--- config.mk ---
export PLATFORM = ihp-sg13g2
export DESIGN_NAME = debug_cmd_ctrl
export DESIGN_NICKNAME = d
export VERILOG_FILES = /design/src/rtl/debug_pkg.sv /design/src/rtl/sat_counter.sv /design/src/rtl/debug_cmd_ctrl.sv
export SDC_FILE = /design/constraint.sdc
export NUM_CORES = 1
export LEC_CHECK = 0
export CAP_MARGIN = 20
export CORE_UTILIZATION = 52
export CTS_CLUSTER_DIAMETER = 60
export DETAILED_ROUTE_END_ITERATION = 8
export DONT_BUFFER_PORTS = 1
export HOLD_SLACK_MARGIN = 0.1
export PLACE_DENSITY = 0.71
export SLEW_MARGIN = 20
export SYNTH_ARGS = -nofsm -noshare
export SYNTH_HDL_FRONTEND = slang
export SYNTH_SLANG_ARGS = --single-unit
--- constraint.sdc ---
create_clock -name CLK -period 5.14 [get_ports CLK]
set_clock_uncertainty 0.1 [all_clocks]
set_input_delay 0.771 -clock CLK [delete_from_list [all_inputs] [get_ports CLK]]
set_output_delay 0.771 -clock CLK [all_outputs]
set_load 0.03 [all_outputs]
--- src/rtl/debug_pkg.sv ---
`default_nettype none
// ============================================================================
//  Module   : debug_pkg
//  Brief    : Shared constants, state encoding and helpers for the MIPS
//             debug command sequencer.
//  Revision : 1.0 - initial release
// ============================================================================
package debug_pkg;

   // Width of the executed-cycle counter
   localparam int DATA_W = 32;

   // Default host command bytes (ASCII)
   localparam logic [7:0] DEF_CMD_RUN   = 8'h43;  // 'C'
   localparam logic [7:0] DEF_CMD_STEP  = 8'h53;  // 'S'
   localparam logic [7:0] DEF_CMD_NEXT  = 8'h4E;  // 'N'
   localparam logic [7:0] DEF_CMD_RESET = 8'h52;  // 'R'

   // One-hot sequencer states
   typedef enum logic [7:0] {
      S_IDLE      = 8'b0000_0001,
      S_RUN       = 8'b0000_0010,
      S_STEP_WAIT = 8'b0000_0100,
      S_STEP_EXEC = 8'b0000_1000,
      S_DUMP_REQ  = 8'b0001_0000,
      S_DUMP_WAIT = 8'b0010_0000,
      S_DONE      = 8'b0100_0000,
      S_RST       = 8'b1000_0000
   } state_t;

   // States in which a host byte may be consumed from the RX FIFO
   function automatic logic accepts_cmd(input state_t s);
      return (s == S_IDLE) || (s == S_STEP_WAIT) || (s == S_DONE);
   endfunction

endpackage
`default_nettype wire

--- src/rtl/sat_counter.sv ---
`default_nettype none
// ============================================================================
//  Module   : sat_counter
//  Brief    : Up-counter with synchronous clear, optional load, enable and
//             saturation at all-ones (never wraps).
//  Revision : 1.0 - initial release
// ============================================================================
module sat_counter #(
   parameter int WIDTH = 32
) (
   input  logic             CLK,
   input  logic             RESET,
   input  logic             clr,
   input  logic             load,
   input  logic [WIDTH-1:0] load_val,
   input  logic             en,
   output logic [WIDTH-1:0] count
);

   localparam logic [WIDTH-1:0] MAX_VAL = '1;

   // Clear has priority, then load, then a saturating increment
   always_ff @(posedge CLK or posedge RESET) begin
      if (RESET) begin
         count <= '0;
      end else if (clr) begin
         count <= '0;
      end else if (load) begin
         count <= load_val;
      end else if (en && (count != MAX_VAL)) begin
         count <= count + 1'b1;
      end
   end

endmodule
`default_nettype wire

--- src/rtl/debug_cmd_ctrl.sv ---
`default_nettype none
// ============================================================================
//  Module   : debug_cmd_ctrl
//  Brief    : Host-command sequencer for the MIPS debug path. Pops command
//             bytes from the UART RX FIFO, gates the pipeline clock enable
//             (run / single-step), counts enabled cycles and triggers a
//             state dump at every stop point.
//  Revision : 1.0 - initial release
// ============================================================================
module debug_cmd_ctrl
   import debug_pkg::*;
#(
   parameter logic [7:0] CMD_RUN      = DEF_CMD_RUN,
   parameter logic [7:0] CMD_STEP     = DEF_CMD_STEP,
   parameter logic [7:0] CMD_NEXT     = DEF_CMD_NEXT,
   parameter logic [7:0] CMD_RESET    = DEF_CMD_RESET,
   parameter int         RST_CYCLES   = 4,
   parameter int         DUMP_TIMEOUT = 65535
) (
   input  logic              CLK,
   input  logic              RESET,
   input  logic              rx_empty,
   input  logic [7:0]        rx_data,
   output logic              rd_uart,
   input  logic              halt,
   output logic              cpu_en,
   output logic              cpu_rst,
   output logic              dump_req,
   input  logic              dump_done,
   output logic [DATA_W-1:0] iterations,
   output logic              mode_step,
   output logic              dump_err
);

   localparam int                TMO_W    = (DUMP_TIMEOUT > 1) ? $clog2(DUMP_TIMEOUT) : 1;
   localparam logic [TMO_W-1:0]  TMO_LAST = TMO_W'(DUMP_TIMEOUT - 1);
   localparam logic [3:0]        RST_LAST = 4'(RST_CYCLES - 1);

   state_t            state;
   state_t            state_nx;
   logic              mode_nx;
   logic              last;
   logic              last_nx;
   logic              err_set;
   logic              iter_clr;
   logic              pop;
   logic              tmo_hit;
   logic [TMO_W-1:0]  tmo_cnt;
   logic [3:0]        rst_cnt;

   // A byte is consumed only in a command-accepting state with data present
   assign pop     = accepts_cmd(state) && !rx_empty;
   // Expiry is evaluated in the last permitted DUMP_WAIT cycle
   assign tmo_hit = (state == S_DUMP_WAIT) && (tmo_cnt == TMO_LAST);

   // State, step-mode, halt-seen and sticky error registers
   always_ff @(posedge CLK or posedge RESET) begin
      if (RESET) begin
         state     <= S_IDLE;
         mode_step <= 1'b0;
         last      <= 1'b0;
         dump_err  <= 1'b0;
      end else begin
         state     <= state_nx;
         mode_step <= mode_nx;
         last      <= last_nx;
         if (err_set) begin
            dump_err <= 1'b1;
         end
      end
   end

   // Dump timeout and soft-reset pulse counters run only inside their states
   always_ff @(posedge CLK or posedge RESET) begin
      if (RESET) begin
         tmo_cnt <= '0;
         rst_cnt <= '0;
      end else begin
         tmo_cnt <= (state == S_DUMP_WAIT) ? tmo_cnt + 1'b1 : '0;
         rst_cnt <= (state == S_RST)       ? rst_cnt + 1'b1 : '0;
      end
   end

   // Next-state decode and Moore/Mealy output generation
   always_comb begin
      state_nx = state;
      mode_nx  = mode_step;
      last_nx  = last;
      err_set  = 1'b0;
      iter_clr = 1'b0;
      cpu_en   = (state == S_RUN) || (state == S_STEP_EXEC);
      cpu_rst  = (state == S_RST);
      dump_req = (state == S_DUMP_REQ);
      rd_uart  = pop && !RESET;

      case (state)
         S_IDLE: begin
            if (pop) begin
               if (rx_data == CMD_RUN) begin
                  state_nx = S_RUN;
                  mode_nx  = 1'b0;
                  iter_clr = 1'b1;
               end else if (rx_data == CMD_STEP) begin
                  state_nx = S_STEP_WAIT;
                  mode_nx  = 1'b1;
                  iter_clr = 1'b1;
               end else if (rx_data == CMD_RESET) begin
                  state_nx = S_RST;
               end
            end
         end
         S_RUN: begin
            if (halt) begin
               state_nx = S_DUMP_REQ;
               last_nx  = 1'b1;
            end
         end
         S_STEP_WAIT: begin
            if (pop) begin
               if (rx_data == CMD_NEXT) begin
                  state_nx = S_STEP_EXEC;
               end else if (rx_data == CMD_RUN) begin
                  state_nx = S_RUN;
                  mode_nx  = 1'b0;
               end else if (rx_data == CMD_RESET) begin
                  state_nx = S_RST;
               end
            end
         end
         S_STEP_EXEC: begin
            last_nx  = halt;
            state_nx = S_DUMP_REQ;
         end
         S_DUMP_REQ: begin
            state_nx = S_DUMP_WAIT;
         end
         S_DUMP_WAIT: begin
            // A done pulse in the expiry cycle wins over the timeout
            if (dump_done || tmo_hit) begin
               err_set = !dump_done;
               if (last) begin
                  state_nx = S_DONE;
               end else if (mode_step) begin
                  state_nx = S_STEP_WAIT;
               end else begin
                  state_nx = S_IDLE;
               end
            end
         end
         S_DONE: begin
            if (pop && (rx_data == CMD_RESET)) begin
               state_nx = S_RST;
            end
         end
         S_RST: begin
            mode_nx  = 1'b0;
            last_nx  = 1'b0;
            iter_clr = 1'b1;
            if (rst_cnt == RST_LAST) begin
               state_nx = S_IDLE;
            end
         end
         default: begin
            state_nx = S_IDLE;
         end
      endcase
   end

   sat_counter #(
      .WIDTH (DATA_W)
   ) u_iter_cnt (
      .CLK      (CLK),
      .RESET    (RESET),
      .clr      (iter_clr),
      .load     (1'b0),
      .load_val ({DATA_W{1'b0}}),
      .en       (cpu_en),
      .count    (iterations)
   );

endmodule
`default_nettype wire

# After elaboration in Yosys (flattened, before gate mapping)
# Cells that the tools add are included.
# word_totals
output_inout_bits	38
ramBits	0
wordCells	85
rom_bits	0
mem_count	0
latchBits	0
ff_bits	63
# classes
n_eq_ne	24
div_mod_pow	0
bitwise	0
order_cmp	0
n_reduce_logical	18
n_mux	33
n_shift	0
n_mul	0
n_addsub	3
# op_table
operator	count
8-bit 2-to-1 mux	11
32-bit 2-to-1 mux	2
8-bit case mux with 8 select lines	1
8-bit by 7-bit equality test with 1-bit output, second input constant	5
32-bit by 1-bit adder with 32-bit output, second input constant	1
32-bit != test, second input constant	1
16-bit by 1-bit adder with 16-bit output, second input constant	1
16-bit equality test, second input constant	1
16-bit 2-to-1 mux	1
1-bit 2-to-1 mux	12
6-bit AND reduction	2
8-bit by 1-bit equality test with 1-bit output, second input constant	1
8-bit by 2-bit equality test with 1-bit output, second input constant	1
8-bit by 3-bit equality test with 1-bit output, second input constant	1
8-bit by 4-bit equality test with 1-bit output, second input constant	1
8-bit by 5-bit equality test with 1-bit output, second input constant	1
8-bit by 6-bit equality test with 1-bit output, second input constant	1
8-bit equality test, second input constant	1
2-bit by 1-bit != test with 1-bit output, second input constant	4
2-bit != test, second input constant	4
7-bit 2-to-1 mux	1
1-bit case mux with 3 select lines	2
3-bit nonzero test	2
1-bit logical AND	5
10 further kinds	15

# Logic depth before layout (Yosys ltp)
# Gate-level depths: netlist of the first run.
# depth
ltp_word	7
ltp_mapped	10

# Cells and area by module
# A second synthesis of the first run with hierarchy kept.
# hier_totals
cells_unflattened	515
hier_area_um2	7453.2
# modules_own_cells
module	area_each_um2	n_inst	cells_each	seq_area_each_um2
sat_counter	4207.3	1	307	1567.6
debug_cmd_ctrl	3245.9	1	208	1518.7

# Worst setup path before layout of the first run
# No wires, ideal clock.
# synth_path
path_kind	input to output
startpoint	input rx_empty
endpoint	output rd_uart
path_stages	1
t_required_ns	4.269
setup_slack_ns	3.171
arrival_ns	1.098
path_buffers	0
path_cell_list	nor3_1
# synth_via
elab_chain_cells	3
# synth_lines
item	line	source
start, declared	debug_cmd_ctrl.sv:22	input logic rx_empty,
1-bit zero test	debug_cmd_ctrl.sv:52	assign pop = accepts_cmd(state) && !rx_empty;
1-bit logical AND	debug_cmd_ctrl.sv:52	
1-bit logical AND	debug_cmd_ctrl.sv:94	rd_uart = pop && !RESET;
end, declared	debug_cmd_ctrl.sv:24	output logic rd_uart,
# Every way passes these cells.

# Final worst setup path of the first run
# layout_path
startpoint	register state[0]
endpoint	output cpu_en
# layout_via
elab_chain_cells	2
elab_cells_between_ends	3
classes_between	2 x eq/ne; 1 x reduce/logical
# layout_lines
item	line	source
start, declared	debug_cmd_ctrl.sv:39	state_t state;
start signal, assigned	debug_cmd_ctrl.sv:64	state <= state_nx;
8-bit by 2-bit equality test with 1-bit output or 8-bit by 4-bit equality test with 1-bit output (tied branches)	debug_cmd_ctrl.sv:91	cpu_en = (state == S_RUN) || (state == S_STEP_EXEC);
1-bit logical OR *	debug_cmd_ctrl.sv:91	
end, declared	debug_cmd_ctrl.sv:26	output logic cpu_en,
# Every way passes the cells marked *; elsewhere a longest branch is shown, timed or not.

==> results.env, run 1 <==
RUN_STATUS='finished with violations'
HOLD_PATH_STARTPOINT='rst_cnt[0]'
SYNTH_MOST_COMMON_CELL='sg13g2_dfrbpq_1'
CRITPATHREQUIREDTIME_NS=4.27
ENDPOINT_KIND='output pin'
RSZ_0062_RAISED_AFTER_GLOBAL_ROUTING='no'
YOSYSTOPAREACELL='sg13g2_dfrbpq_1'
MAPPEDNETLISTAREA_SQ_UM=6260
TOTALWIRELENGTH_UM=11300
TIMING_MAX_TRANSITION_VIOLATIONS_FINAL=0
TIMING.CRITICAL_PATH.FANOUT_MAX=8
TOTAL_CORE_AREA_SQ_UM=11600
POWER_LEAKAGE_nW=336
POST_CTS.REPAIR.SETUP_BUFFERS=0
SYN_AREA_PER_CELL_SQ_UM=16.0
FIRST_ITER_VIOLATIONS=159
CRIT-REG2REG-CAPTURE='u_iter_cnt.count[6]'
TAP-CELL-COUNT=0
DIODES=0
PLACEMENT_ROWS=28
CTSLONGESTPATHBUFFERS=2
CLOCK_TREE_FROM_TRITONCTS='done'
YOSYS.AREA_SHARE.SIMPLE=0.295
POST_SYNTH_NUM_CELL_TYPES=30
CRIT-REG2REG-LAUNCH='u_iter_cnt.count[9]'
METAL2WIRELENGTH_UM=6030
GR-USAGE-ALL-LAYERS=0.0760
SYNTH_COMPOUND_AREA_FRAC=0.103
FLOORPLAN.INITIALDENSITY=0.540
NUMBER_OF_BUFFERS_INSERTED_BY_HOLD_REPAIR_AT_CTS=0
HPWLAFTERDP_UM=8670
FIRST_PASS_ITERS=4
IO_PINS=51
SYN_INST=390
MUXSHAREOFSYNTHAREA=0.00870
FIRST_GLOBAL_VIAS=2849
AREA_DELTA_SYNTH_FINAL_PCT=6.73
TOTAL_NEGATIVE_SLACK_FOR_SETUP_CHECKS_NS=0
ANTENNA_FOUND_INITIAL=0
CTS_HTREE_LEVELS=4
TOTAL_GR_OVERFLOW=0
CLOCK_BUFFER_COUNT_FROM_CTS=17
HOLDPATHSTAGES=1
FMAX_GHz=0.393
WORST_PIN_SLEW_NS=0.659
REG2REG_SLACK_NS=3.14
NUM-FILL-CELLS=631
YS.FLOP_TYPE='sg13g2_dfrbpq_1'
MIN-DELAY-PATH-CLASS='flip-flop to flip-flop'
DIE-AREA_SQ_UM=20900
FRACTION_OF_THE_YOSYS_AREA_TAKEN_BY_SEQUENTIAL_CELLS=0.493
FLOORPLAN.DIE.WIDTH_UM=145
FINALHOLDVIOLATIONS=0
DRT_DRC_VIOLATIONS_LEFT=0
DRT.ANTENNA.VIOLATING_NETS=0
FINAL_NET_COUNT=429
LENGTH_OF_ROUTED_METAL4_WIRING_UM=271
WL_METAL3_UM=4960
PLACE.GP.CONGESTION=0.513
SYNTH_SEQ_CELLS=63
FIN_CRIT_NS=2.55
SYNTH_COMB_AREA_LEADER='simple AND/OR/NAND/NOR gates'
ROOT_BUFFER='sg13g2_buf_4'
VIOLATIONS='max-fanout violations'
VDD_DROP_MAX_V=0.00186
VIAS_PER_CELL=6.86
RELSLEWSLACK=0.737
GRT_PASS1_WL_UM=18200
TIMING.MAX_CAP.VIOLATIONS=0
CLK_TRANSITION_REPORTED_PATHS_NS=0.03
POST_SYNTH_XOR_AREA_FRACTION=0.0696
TIMING.CRITICAL_PATH.FROM_TYPE='flip-flop'
POST_CTS.RESIZED_INSTANCES=0
SKEW_PAIR_LATE_INSERTION_DELAY_NS=0.33
TIMING.FINAL.SETUP_VIOLATIONS=0
SYNTH_TOP_CELL_AREA_SHARE=0.493
ROUTED_WIRE_LENGTH_PER_INSTANCE_UM=27.2
SYNTH_NETS=403
FINAL_LAYOUT_SIZE_SUFFIX_GT1_FRAC=0.0482
GRT_START_MAX_NET_PINS=17
PATH_CLASS='flip-flop to output pin'
TIMING.CRITICAL_PATH.ARRIVAL_NS=1.67
PORT_BUFFERS=0
DIE_HEIGHT_UM=145
LAYOUT_WORST_PATH_CYCLE_SHARE=0.495
PLACE.DETAILED.INSTANCES=397
DR.MAX_LAYER_USED='Metal5'
FANOUT_VIOLATIONS=1
CLKSINKCOUNT=63
MIN_TO='rst_cnt[0]'
SYNTH_TOP_CELLS_BY_COUNT='63 x sg13g2_dfrbpq_1, 47 x sg13g2_nor2_1, 41 x sg13g2_o21ai_1'
YS_WARN_COUNT=1
LAYOUTNONFILLERINSTCOUNT=415
R2R_DEPTH=7
PWR_DENSITY_CELL_nW_PER_UM2=187
SYNTHTOPCELLSBYAREA='sg13g2_dfrbpq_1 49%, sg13g2_o21ai_1 5.9%, sg13g2_nor2_1 5.5%'
VIA_COUNT=2847
through the flow:
step / area (sq um) / hold slack [ns] / setup slack [ns] / util / total power, mW
after floorplan: 6260 / 0.170 / 2.96 / - / 0.857
after global placement: 6280 / 0.189 / 2.99 / 0.542 / 0.886
after detailed placement: 6280 / 0.195 / 2.95 / 0.542 / 0.890
after CTS: 6680 / 0.206 / 2.59 / 0.577 / 1.26
after global routing: 6680 / 0.235 / 2.40 / 0.577 / 1.30
final: 6680 / 0.205 / 2.59 / 0.577 / 1.25
where the power goes:
group / internal (mW) / total (mW) / switching (mW)
Combinational: 0.0384 / 0.0908 / 0.0524
Clock: 0.235 / 0.365 / 0.130
Sequential: 0.710 / 0.792 / 0.0822
logic make-up after synthesis:
group | Yosys count
and+or+nand+nor | 202
AOI/OAI and AO/OA | 66
DFF | 63
xor gates and xnor gates | 30
buffers and inverters | 26
muxes | 3
area by class of cell:
class,instances,area [sq um],share of cell area
flip-flops and latches,63,3090,0.462
multi-input cells,301,2980,0.446
clock buffers,17,392,0.0587
repair buffers,20,145,0.0217
inverters,13,70.8,0.0106
clock inverters,1,5.44,0.000815
critical path, stage by stage, from the launching register on:
cell and delay [ns]:
sg13g2_dfrbpq_1 0.23, sg13g2_nor2b_1 0.31, sg13g2_nand3_1 0.31, sg13g2_inv_1 0.21, sg13g2_buf_1 0.27
worst max-delay path by stage:
stage                from  slack (ns)                   end
2_1_floorplan       RESET        2.96              dump_err
6_report         state[0]        2.59                cpu_en
4_1_cts          state[0]        2.59                cpu_en
5_1_grt          state[0]        2.40                cpu_en
3_5_place_dp     state[0]        2.95                cpu_en
3_3_place_gp   rx_data[6]        2.99  u_iter_cnt.count[23]
cell usage in the layout, fill, tap and decap left out:
cell / instances
sg13g2_nand2_1: 34
sg13g2_or4_1: 1
sg13g2_nor3_1: 21
sg13g2_or2_1: 2
sg13g2_buf_4: 1
sg13g2_xnor2_1: 13
sg13g2_nand3_1: 24
sg13g2_nor2_1: 47
sg13g2_inv_1: 14
sg13g2_o21ai_1: 41
sg13g2_and4_1: 4
sg13g2_xor2_1: 17
sg13g2_nor4_1: 3
sg13g2_nor2b_1: 7
sg13g2_a21oi_2: 1
sg13g2_a21o_1: 9
sg13g2_a21oi_1: 13
sg13g2_nor4_2: 2
sg13g2_and3_1: 10
sg13g2_nand4_1: 22
sg13g2_buf_1: 20
sg13g2_buf_8: 16
sg13g2_or3_1: 1
sg13g2_a22oi_1: 1
sg13g2_dfrbpq_1: 63
sg13g2_a221oi_1: 1
sg13g2_nand3b_1: 6
sg13g2_mux2_1: 3
sg13g2_nand2b_1: 4
sg13g2_and2_1: 14
registers in the layout, indices dropped and copies added, names as in the netlist:
name and count:
u_iter_cnt.count 32, mode_step 1, rst_cnt 4, dump_err 1, last 1, tmo_cnt 16, state 8
layer usage:
layer | up-vias | track usage
Metal5 | - | 0
Metal4 | 2 | 0
Metal3 | 59 | 0.117
Metal2 | 1317 | 0.196
Metal1 | 1469 | -
Power figures use the tool's default switching activity.
==> run 2, diff against run 1 <==
--- a/config.mk
+++ b/config.mk
@@ -5,6 +5,7 @@
 export SDC_FILE = /design/constraint.sdc
 export NUM_CORES = 1
 export LEC_CHECK = 0
+export ABC_AREA = 1
 export CAP_MARGIN = 20
 export CORE_UTILIZATION = 52
 export CTS_CLUSTER_DIAMETER = 60
==> constraint.sdc (replaced) <==
create_clock -name CLK -period 2.36 [get_ports CLK]
set_clock_uncertainty 0.1 [all_clocks]
set_input_delay 0.354 -clock CLK [delete_from_list [all_inputs] [get_ports CLK]]
set_output_delay 0.354 -clock CLK [all_outputs]
set_load 0.03 [all_outputs]
==> results.env, run 2 <==
SYN_AREA_PER_CELL_SQ_UM=14.7
AREA_DELTA_SYNTH_FINAL_PCT=9.20
HPWLAFTERDP_UM=8060
GR-USAGE-ALL-LAYERS=0.0750
RUN_STATUS='finished with violations'
POST_CTS.RESIZED_INSTANCES=0
IO_PINS=51
FIRST_PASS_ITERS=4
PLACEMENT_ROWS=28
LAYOUT_WORST_PATH_CYCLE_SHARE=0.835
TOTAL_CORE_AREA_SQ_UM=11300
CRITPATHREQUIREDTIME_NS=1.91
TIMING.CRITICAL_PATH.ARRIVAL_NS=1.52
SYN_INST=410
FLOORPLAN.INITIALDENSITY=0.531
CRIT_PATH_END='rd_uart'
REG.LARGEST.LIST='u_iter_cnt.count x32, tmo_cnt x16, state x8'
FINAL_LAYOUT_SIZE_SUFFIX_GT1_FRAC=0.0850
TIMING.CRITICAL_PATH.FANOUT_MAX=4
WORST_PIN_SLEW_NS=0.396
CRITICAL-PATH-MAX-STAGE-DELAY_NS=0.22
FIN_CRIT_NS=1.97
NUM-FILL-CELLS=630
DIE_HEIGHT_UM=143
WORST_PATH_MOST_REPEATED_CELL='sg13g2_inv_1'
SYNTH_NETS=423
FANOUT_VIOLATIONS=1
FINALHOLDVIOLATIONS=0
ROUTED_WIRE_LENGTH_PER_INSTANCE_UM=22.9
VIA_COUNT=2785
DIE-AREA_SQ_UM=20300
FLOORPLAN.DIE.WIDTH_UM=143
TOP_REGISTER='u_iter_cnt.count'
WL_METAL3_UM=4730
LAYOUT.CELLS.MOST_COMMON='sg13g2_dfrbpq_1'
FIRST_GLOBAL_VIAS=2863
TIMING.FINAL.SETUP_VIOLATIONS=0
SYNTH_MOST_COMMON_CELL='sg13g2_dfrbpq_1'
YS.FLOP_TYPE='sg13g2_dfrbpq_1'
YS_WARN_COUNT=1
ENDPOINT_KIND='output pin'
PLACE.DETAILED.INSTANCES=423
CTSLONGESTPATHBUFFERS=2
ROOT_BUFFER='sg13g2_buf_4'
TIMING_MAX_TRANSITION_VIOLATIONS_FINAL=0
CRIT-REG2REG-LAUNCH='u_iter_cnt.count[0]'
FRACTION_OF_THE_YOSYS_AREA_TAKEN_BY_SEQUENTIAL_CELLS=0.513
TIMING.CRITICAL_PATH.FROM_TYPE='flip-flop'
CLOCK_TREE_FROM_TRITONCTS='done'
POWER_LEAKAGE_nW=327
PWR_DENSITY_CELL_nW_PER_UM2=399
YOSYSTOPAREACELL='sg13g2_dfrbpq_1'
R2R_DEPTH=11
DRT_DRC_VIOLATIONS_LEFT=0
FMAX_GHz=0.507
CTS_HTREE_LEVELS=4
GRT_PASS1_WL_UM=17200
METAL2WIRELENGTH_UM=5180
TIMING.MAX_CAP.VIOLATIONS=0
MOSTFREQUENTLAYOUTCELLS='63 x sg13g2_dfrbpq_1, 61 x sg13g2_inv_1, 53 x sg13g2_nor2_1'
PATH_CLASS='flip-flop to output pin'
PLACE.GP.CONGESTION=0.520
DIODES=0
CLK_TRANSITION_REPORTED_PATHS_NS=0.03
CLOCK_BUFFER_COUNT_FROM_CTS=17
TOTALWIRELENGTH_UM=10200
CLKSINKCOUNT=63
POST_SYNTH_NUM_CELL_TYPES=30
REG2REG_SLACK_NS=0.40
CRITPATHSLOWESTCELL='sg13g2_nor3_1'
VDD_DROP_MAX_V=0.00417
VIAS_PER_CELL=6.23
SYNTH_SEQ_CELLS=63
CRIT_PATH_CELL_TRACE='nor2_2 -> nand2_2 -> inv_1 -> nand2_1 -> nor3_1 -> inv_1 -> nand3b_1 -> and3_1'
FINAL_NET_COUNT=461
DRT.ANTENNA.VIOLATING_NETS=0
NUMBER_OF_BUFFERS_INSERTED_BY_HOLD_REPAIR_AT_CTS=5
LAYOUTNONFILLERINSTCOUNT=447
POST_CTS.REPAIR.SETUP_BUFFERS=0
TAP-CELL-COUNT=0
RSZ_0062_RAISED_AFTER_GLOBAL_ROUTING='no'
SYNTH_TOP_CELLS_BY_COUNT='63 x sg13g2_dfrbpq_1, 60 x sg13g2_inv_1, 53 x sg13g2_nor2_1'
SKEW_PAIR_LATE_INSERTION_DELAY_NS=0.32
SYNTHTOPCELLSBYAREA='sg13g2_dfrbpq_1 51%, sg13g2_nor2_1 6.4%, sg13g2_nand2_1 5.7%'
MIN-DELAY-PATH-CLASS='input port to flip-flop'
SYNTH_TOP_CELL_AREA_SHARE=0.513
CRITICAL_PATH.STARTPOINT='state[6]'
LENGTH_OF_ROUTED_METAL4_WIRING_UM=320
MAPPEDNETLISTAREA_SQ_UM=6010
TOTAL_NEGATIVE_SLACK_FOR_SETUP_CHECKS_NS=0
VIOLATIONS='max-fanout violations'
FIRST_ITER_VIOLATIONS=191
CRIT-REG2REG-CAPTURE='u_iter_cnt.count[3]'
TOTAL_GR_OVERFLOW=0
PORT_BUFFERS=0
GRT_START_MAX_NET_PINS=17
FLIP_FLOP_COUNT_OF_THE_LARGEST_REGISTER_ALL_COPIES_AND_WORDS_ADDED=32
ANTENNA_FOUND_INITIAL=0
RELSLEWSLACK=0.842
==> run 2: changes by cell type after synthesis, moves of 7 or more <==
| cell | before | now |
|---|---|---|
| sg13g2_inv_1 | 13 | 60 |
| sg13g2_xor2_1 | 17 | 1 |
| sg13g2_a21oi_1 | 13 | 28 |
| sg13g2_o21ai_1 | 41 | 26 |
| sg13g2_and2_1 | 14 | 1 |
| sg13g2_nand2_1 | 34 | 47 |
| sg13g2_nor3_1 | 21 | 34 |
| sg13g2_nand4_1 | 22 | 11 |
| sg13g2_nor2b_1 | 7 | 18 |
| sg13g2_xnor2_1 | 13 | 2 |
| sg13g2_a21o_1 | 9 | 1 |
| sg13g2_and3_1 | 10 | 3 |
==> run 2: power breakdown <==
| group | switching (mW) | total, mW | internal [mW] |
|---|---|---|---|
| clock | 0.285 | 0.796 | 0.510 |
| sequential | 0.126 | 1.65 | 1.53 |
| combinational | 0.104 | 0.168 | 0.0646 |
==> run 2: critical path, delay by kind of cell (launching register included) <==
family                 cells  cell delay (ns)
buffers and inverters      2             0.21
DFF                        1             0.21
and+or+nand+nor            6             0.77
==> run 2: worst min path at each step <==
stage | startpoint | end | slack, ns | cells past startpoint
4_1_cts | halt | last | 0.10 | 3
3_5_place_dp | rst_cnt[0] | rst_cnt[0] | 0.16 | 1
6_report | rx_data[0] | state[3] | 0.12 | 3
5_1_grt | rx_data[0] | state[3] | 0.12 | 3
3_3_place_gp | rst_cnt[0] | rst_cnt[0] | 0.16 | 1
2_1_floorplan | rst_cnt[0] | rst_cnt[0] | 0.15 | 1
==> run 2: cell families after synthesis <==
group | count (synthesis) | share of synthesized area
AOI/OAI and AO/OA | 58 | 0.0896
xor gates and xnor gates | 3 | 0.00724
buffers and inverters | 69 | 0.0712
DFF | 63 | 0.513
and+or+nand+nor | 217 | 0.319
==> run 2: per-layer routing <==
| layer | vias up | global-route usage | share of wire |
|---|---|---|---|
| Metal1 | 1461 | - | - |
| Metal4 | 0 | 0 | 0.031 |
| Metal5 | - | 0 | 0 |
| Metal3 | 72 | 0.123 | 0.46 |
| Metal2 | 1252 | 0.184 | 0.51 |
==> run 2: stage by stage <==
step | power (mW) | hold slack [ns] | instance area (sq um) | util | worst slack, ns
2_1_floorplan | 1.78 | 0.146 | 6010 | - | 0.235
3_3_place_gp | 1.83 | 0.158 | 6070 | 0.536 | 0.505
3_5_place_dp | 1.83 | 0.158 | 6070 | 0.536 | 0.408
4_1_cts | 2.64 | 0.104 | 6550 | 0.578 | 0.364
5_1_grt | 2.71 | 0.119 | 6570 | 0.580 | 0.188
6_report | 2.62 | 0.120 | 6570 | 0.580 | 0.389
==> run 2: final cells by class <==
| class | count | area [sq um] | area share |
|---|---|---|---|
| clock buffers | 17 | 392 | 0.0597 |
| clock inverters | 1 | 5.44 | 0.000829 |
| inverters | 62 | 341 | 0.0519 |
| multi-input cells | 278 | 2500 | 0.381 |
| flip-flops and latches | 63 | 3090 | 0.470 |
| repair buffers | 26 | 243 | 0.0370 |
==> run 3, diff against run 2 <==
--- a/config.mk
+++ b/config.mk
@@ -5,7 +5,7 @@
 export SDC_FILE = /design/constraint.sdc
 export NUM_CORES = 1
 export LEC_CHECK = 0
-export ABC_AREA = 1
+export ABC_AREA = 0
 export CAP_MARGIN = 20
 export CORE_UTILIZATION = 52
 export CTS_CLUSTER_DIAMETER = 60
==> constraint.sdc (replaced) <==
create_clock -name CLK -period 1.9 [get_ports CLK]
set_clock_uncertainty 0.1 [all_clocks]
set_input_delay 0.285 -clock CLK [delete_from_list [all_inputs] [get_ports CLK]]
set_output_delay 0.285 -clock CLK [all_outputs]
set_load 0.03 [all_outputs]
==> results.env, run 3 (synthesis gave the netlist of run 1 again) <==
REG2REG_SLACK_NS=0.22
ROUTED_WIRE_LENGTH_PER_INSTANCE_UM=25.7
VDD_DROP_MAX_V=0.00370
FINAL_LAYOUT_SIZE_SUFFIX_GT1_FRAC=0.0656
LAYOUT.CELLS.MOST_COMMON='sg13g2_dfrbpq_1'
VIOLATIONS='max-fanout violations'
DRT_DRC_VIOLATIONS_LEFT=0
RSZ_0062_RAISED_AFTER_GLOBAL_ROUTING='yes'
GRT_PASS1_WL_UM=19300
DIE_HEIGHT_UM=145
RELSLEWSLACK=0.858
CLKSINKCOUNT=63
LENGTH_OF_ROUTED_METAL4_WIRING_UM=253
TIMING.CRITICAL_PATH.FROM_TYPE='flip-flop'
FINALHOLDVIOLATIONS=0
GR-USAGE-ALL-LAYERS=0.0796
TOTALWIRELENGTH_UM=11800
CLK_TRANSITION_REPORTED_PATHS_NS=0.03
R2R_DEPTH=6
CRITPATHREQUIREDTIME_NS=1.51
DR.MAX_LAYER_USED='Metal4'
FMAX_GHz=0.558
ANTENNA_FOUND_INITIAL=0
FINAL_NET_COUNT=471
CRIT_PATH_END='rd_uart'
FIN_CRIT_NS=1.79
PATH_CLASS='flip-flop to output pin'
FLOORPLAN.INITIALDENSITY=0.540
IO_PINS=51
AREA_DELTA_SYNTH_FINAL_PCT=12.9
TIMING.FINAL.SETUP_VIOLATIONS=0
PORT_BUFFERS=0
DRT.ANTENNA.VIOLATING_NETS=0
MIN-DELAY-PATH-CLASS='input port to flip-flop'
LAYOUT_WORST_PATH_CYCLE_SHARE=0.944
CLOCK_BUFFER_COUNT_FROM_CTS=17
POWER_LEAKAGE_nW=319
METAL2WIRELENGTH_UM=6290
ENDPOINT_KIND='output pin'
CLOCK_TREE_FROM_TRITONCTS='done'
DIODES=0
NUM-FILL-CELLS=603
POWER_mW=3.45
FANOUT_VIOLATIONS=1
WORST_PIN_SLEW_NS=0.355
DIE-AREA_SQ_UM=20900
FIRST_PASS_ITERS=4
TOTAL_AREA_OF_MULTI_INPUT_COMBINATIONAL_CELLS_SQ_UM=2990
HOLD_PATH_STARTPOINT='rx_data[0]'
FLIP_FLOP_COUNT_OF_THE_LARGEST_REGISTER_ALL_COPIES_AND_WORDS_ADDED=32
FIRST_ITER_VIOLATIONS=268
TOTAL_NEGATIVE_SLACK_FOR_SETUP_CHECKS_NS=0
TIMING.CRITICAL_PATH.FANOUT_MAX=6
CRIT-REG2REG-CAPTURE='state[0]'
SKEW_PAIR_LATE_INSERTION_DELAY_NS=0.33
TIMING_MAX_TRANSITION_VIOLATIONS_FINAL=0
CRITICAL_PATH.STARTPOINT='state[6]'
FLOORPLAN.DIE.WIDTH_UM=145
PLACEMENT_ROWS=28
HPWLAFTERDP_UM=9110
MOSTFREQUENTLAYOUTCELLS='63 x sg13g2_dfrbpq_1, 49 x sg13g2_buf_1, 46 x sg13g2_nor2_1'
ROOT_BUFFER='sg13g2_buf_4'
CRIT-REG2REG-LAUNCH='tmo_cnt[8]'
WL_METAL3_UM=5220
PLACE.GP.CONGESTION=0.545
REG.LARGEST.LIST='u_iter_cnt.count x32, tmo_cnt x16, state x8'
VIA_COUNT=3052
FIRST_GLOBAL_VIAS=2983
AREA.SEQUENTIAL_SQ_UM=3090
PWR_DENSITY_CELL_nW_PER_UM2=489
TOP_REGISTER='u_iter_cnt.count'
CTS_HTREE_LEVELS=4
TIMING.CRITICAL_PATH.ARRIVAL_NS=1.41
TOTAL_GR_OVERFLOW=0
TOTAL_CORE_AREA_SQ_UM=11600
VIAS_PER_CELL=6.68
TAP-CELL-COUNT=0
GRT_START_MAX_NET_PINS=17
RUN_STATUS='finished with violations'
CTSLONGESTPATHBUFFERS=2
TIMING.MAX_CAP.VIOLATIONS=0
-- run 3: worst min-delay path by stage --
stage / cells after the start / slack (ns) / to
2_1_floorplan: 1 / 0.17 / rst_cnt[0]
3_3_place_gp: 1 / 0.19 / rst_cnt[0]
3_5_place_dp: 1 / 0.19 / rst_cnt[0]
4_1_cts: 4 / 0.11 / state[7]
5_1_grt: 4 / 0.12 / state[7]
6_report: 4 / 0.13 / state[7]
-- run 3: layout make-up --
type	count	share of cell area
Clock buffer	17	0.0555
Clock inverter	1	0.000770
Timing Repair Buffer	62	0.0732
Multi-Input combinational cell	301	0.424
Inverter	13	0.0100
Sequential cell	63	0.437
-- run 3: layer usage --
metal,vias to the layer above,global-route usage
Metal1,1555,-
Metal2,1426,0.205
Metal3,71,0.124
Metal4,0,0
Metal5,-,0
-- run 3: report_power, final --
group	switching (mW)	internal [mW]	total, mW
Clock	0.369	0.634	1.00
Sequential	0.0915	1.92	2.01
Combinational	0.297	0.144	0.441
Total	0.757	2.70	3.45
-- run 3: worst max-delay path, stage by stage, from the launching register on --
cell             delay [ns]
sg13g2_dfrbpq_1        0.21
sg13g2_nor4_2          0.20
sg13g2_buf_2           0.15
sg13g2_and2_1          0.13
sg13g2_nand2_2         0.07
sg13g2_nor2b_1         0.09
sg13g2_nor3_1          0.09
sg13g2_buf_2           0.14
-- run 3: metrics by stage --
step	utilization	instance area (sq um)	cells	worst slack [ns]	hold WS [ns]
6_report	0.610	7070	457	0.106	0.129
5_1_grt	0.610	7070	457	-0.0458	0.123
4_1_cts	0.608	7050	456	0.0338	0.111
3_5_place_dp	0.565	6540	432	0.236	0.191
3_3_place_gp	0.565	6540	432	0.231	0.189
2_1_floorplan	-	6260	390	0.203	0.170
-- run 3: repair_timing --
action / CTS / global route
hold endpoints to repair: 8 / 0
hold buffers: 6 / 0
setup endpoints to repair: 1 / 3
pin swaps: 0 / 1
setup buffers: 0 / 1
resized for setup: 2 / 5
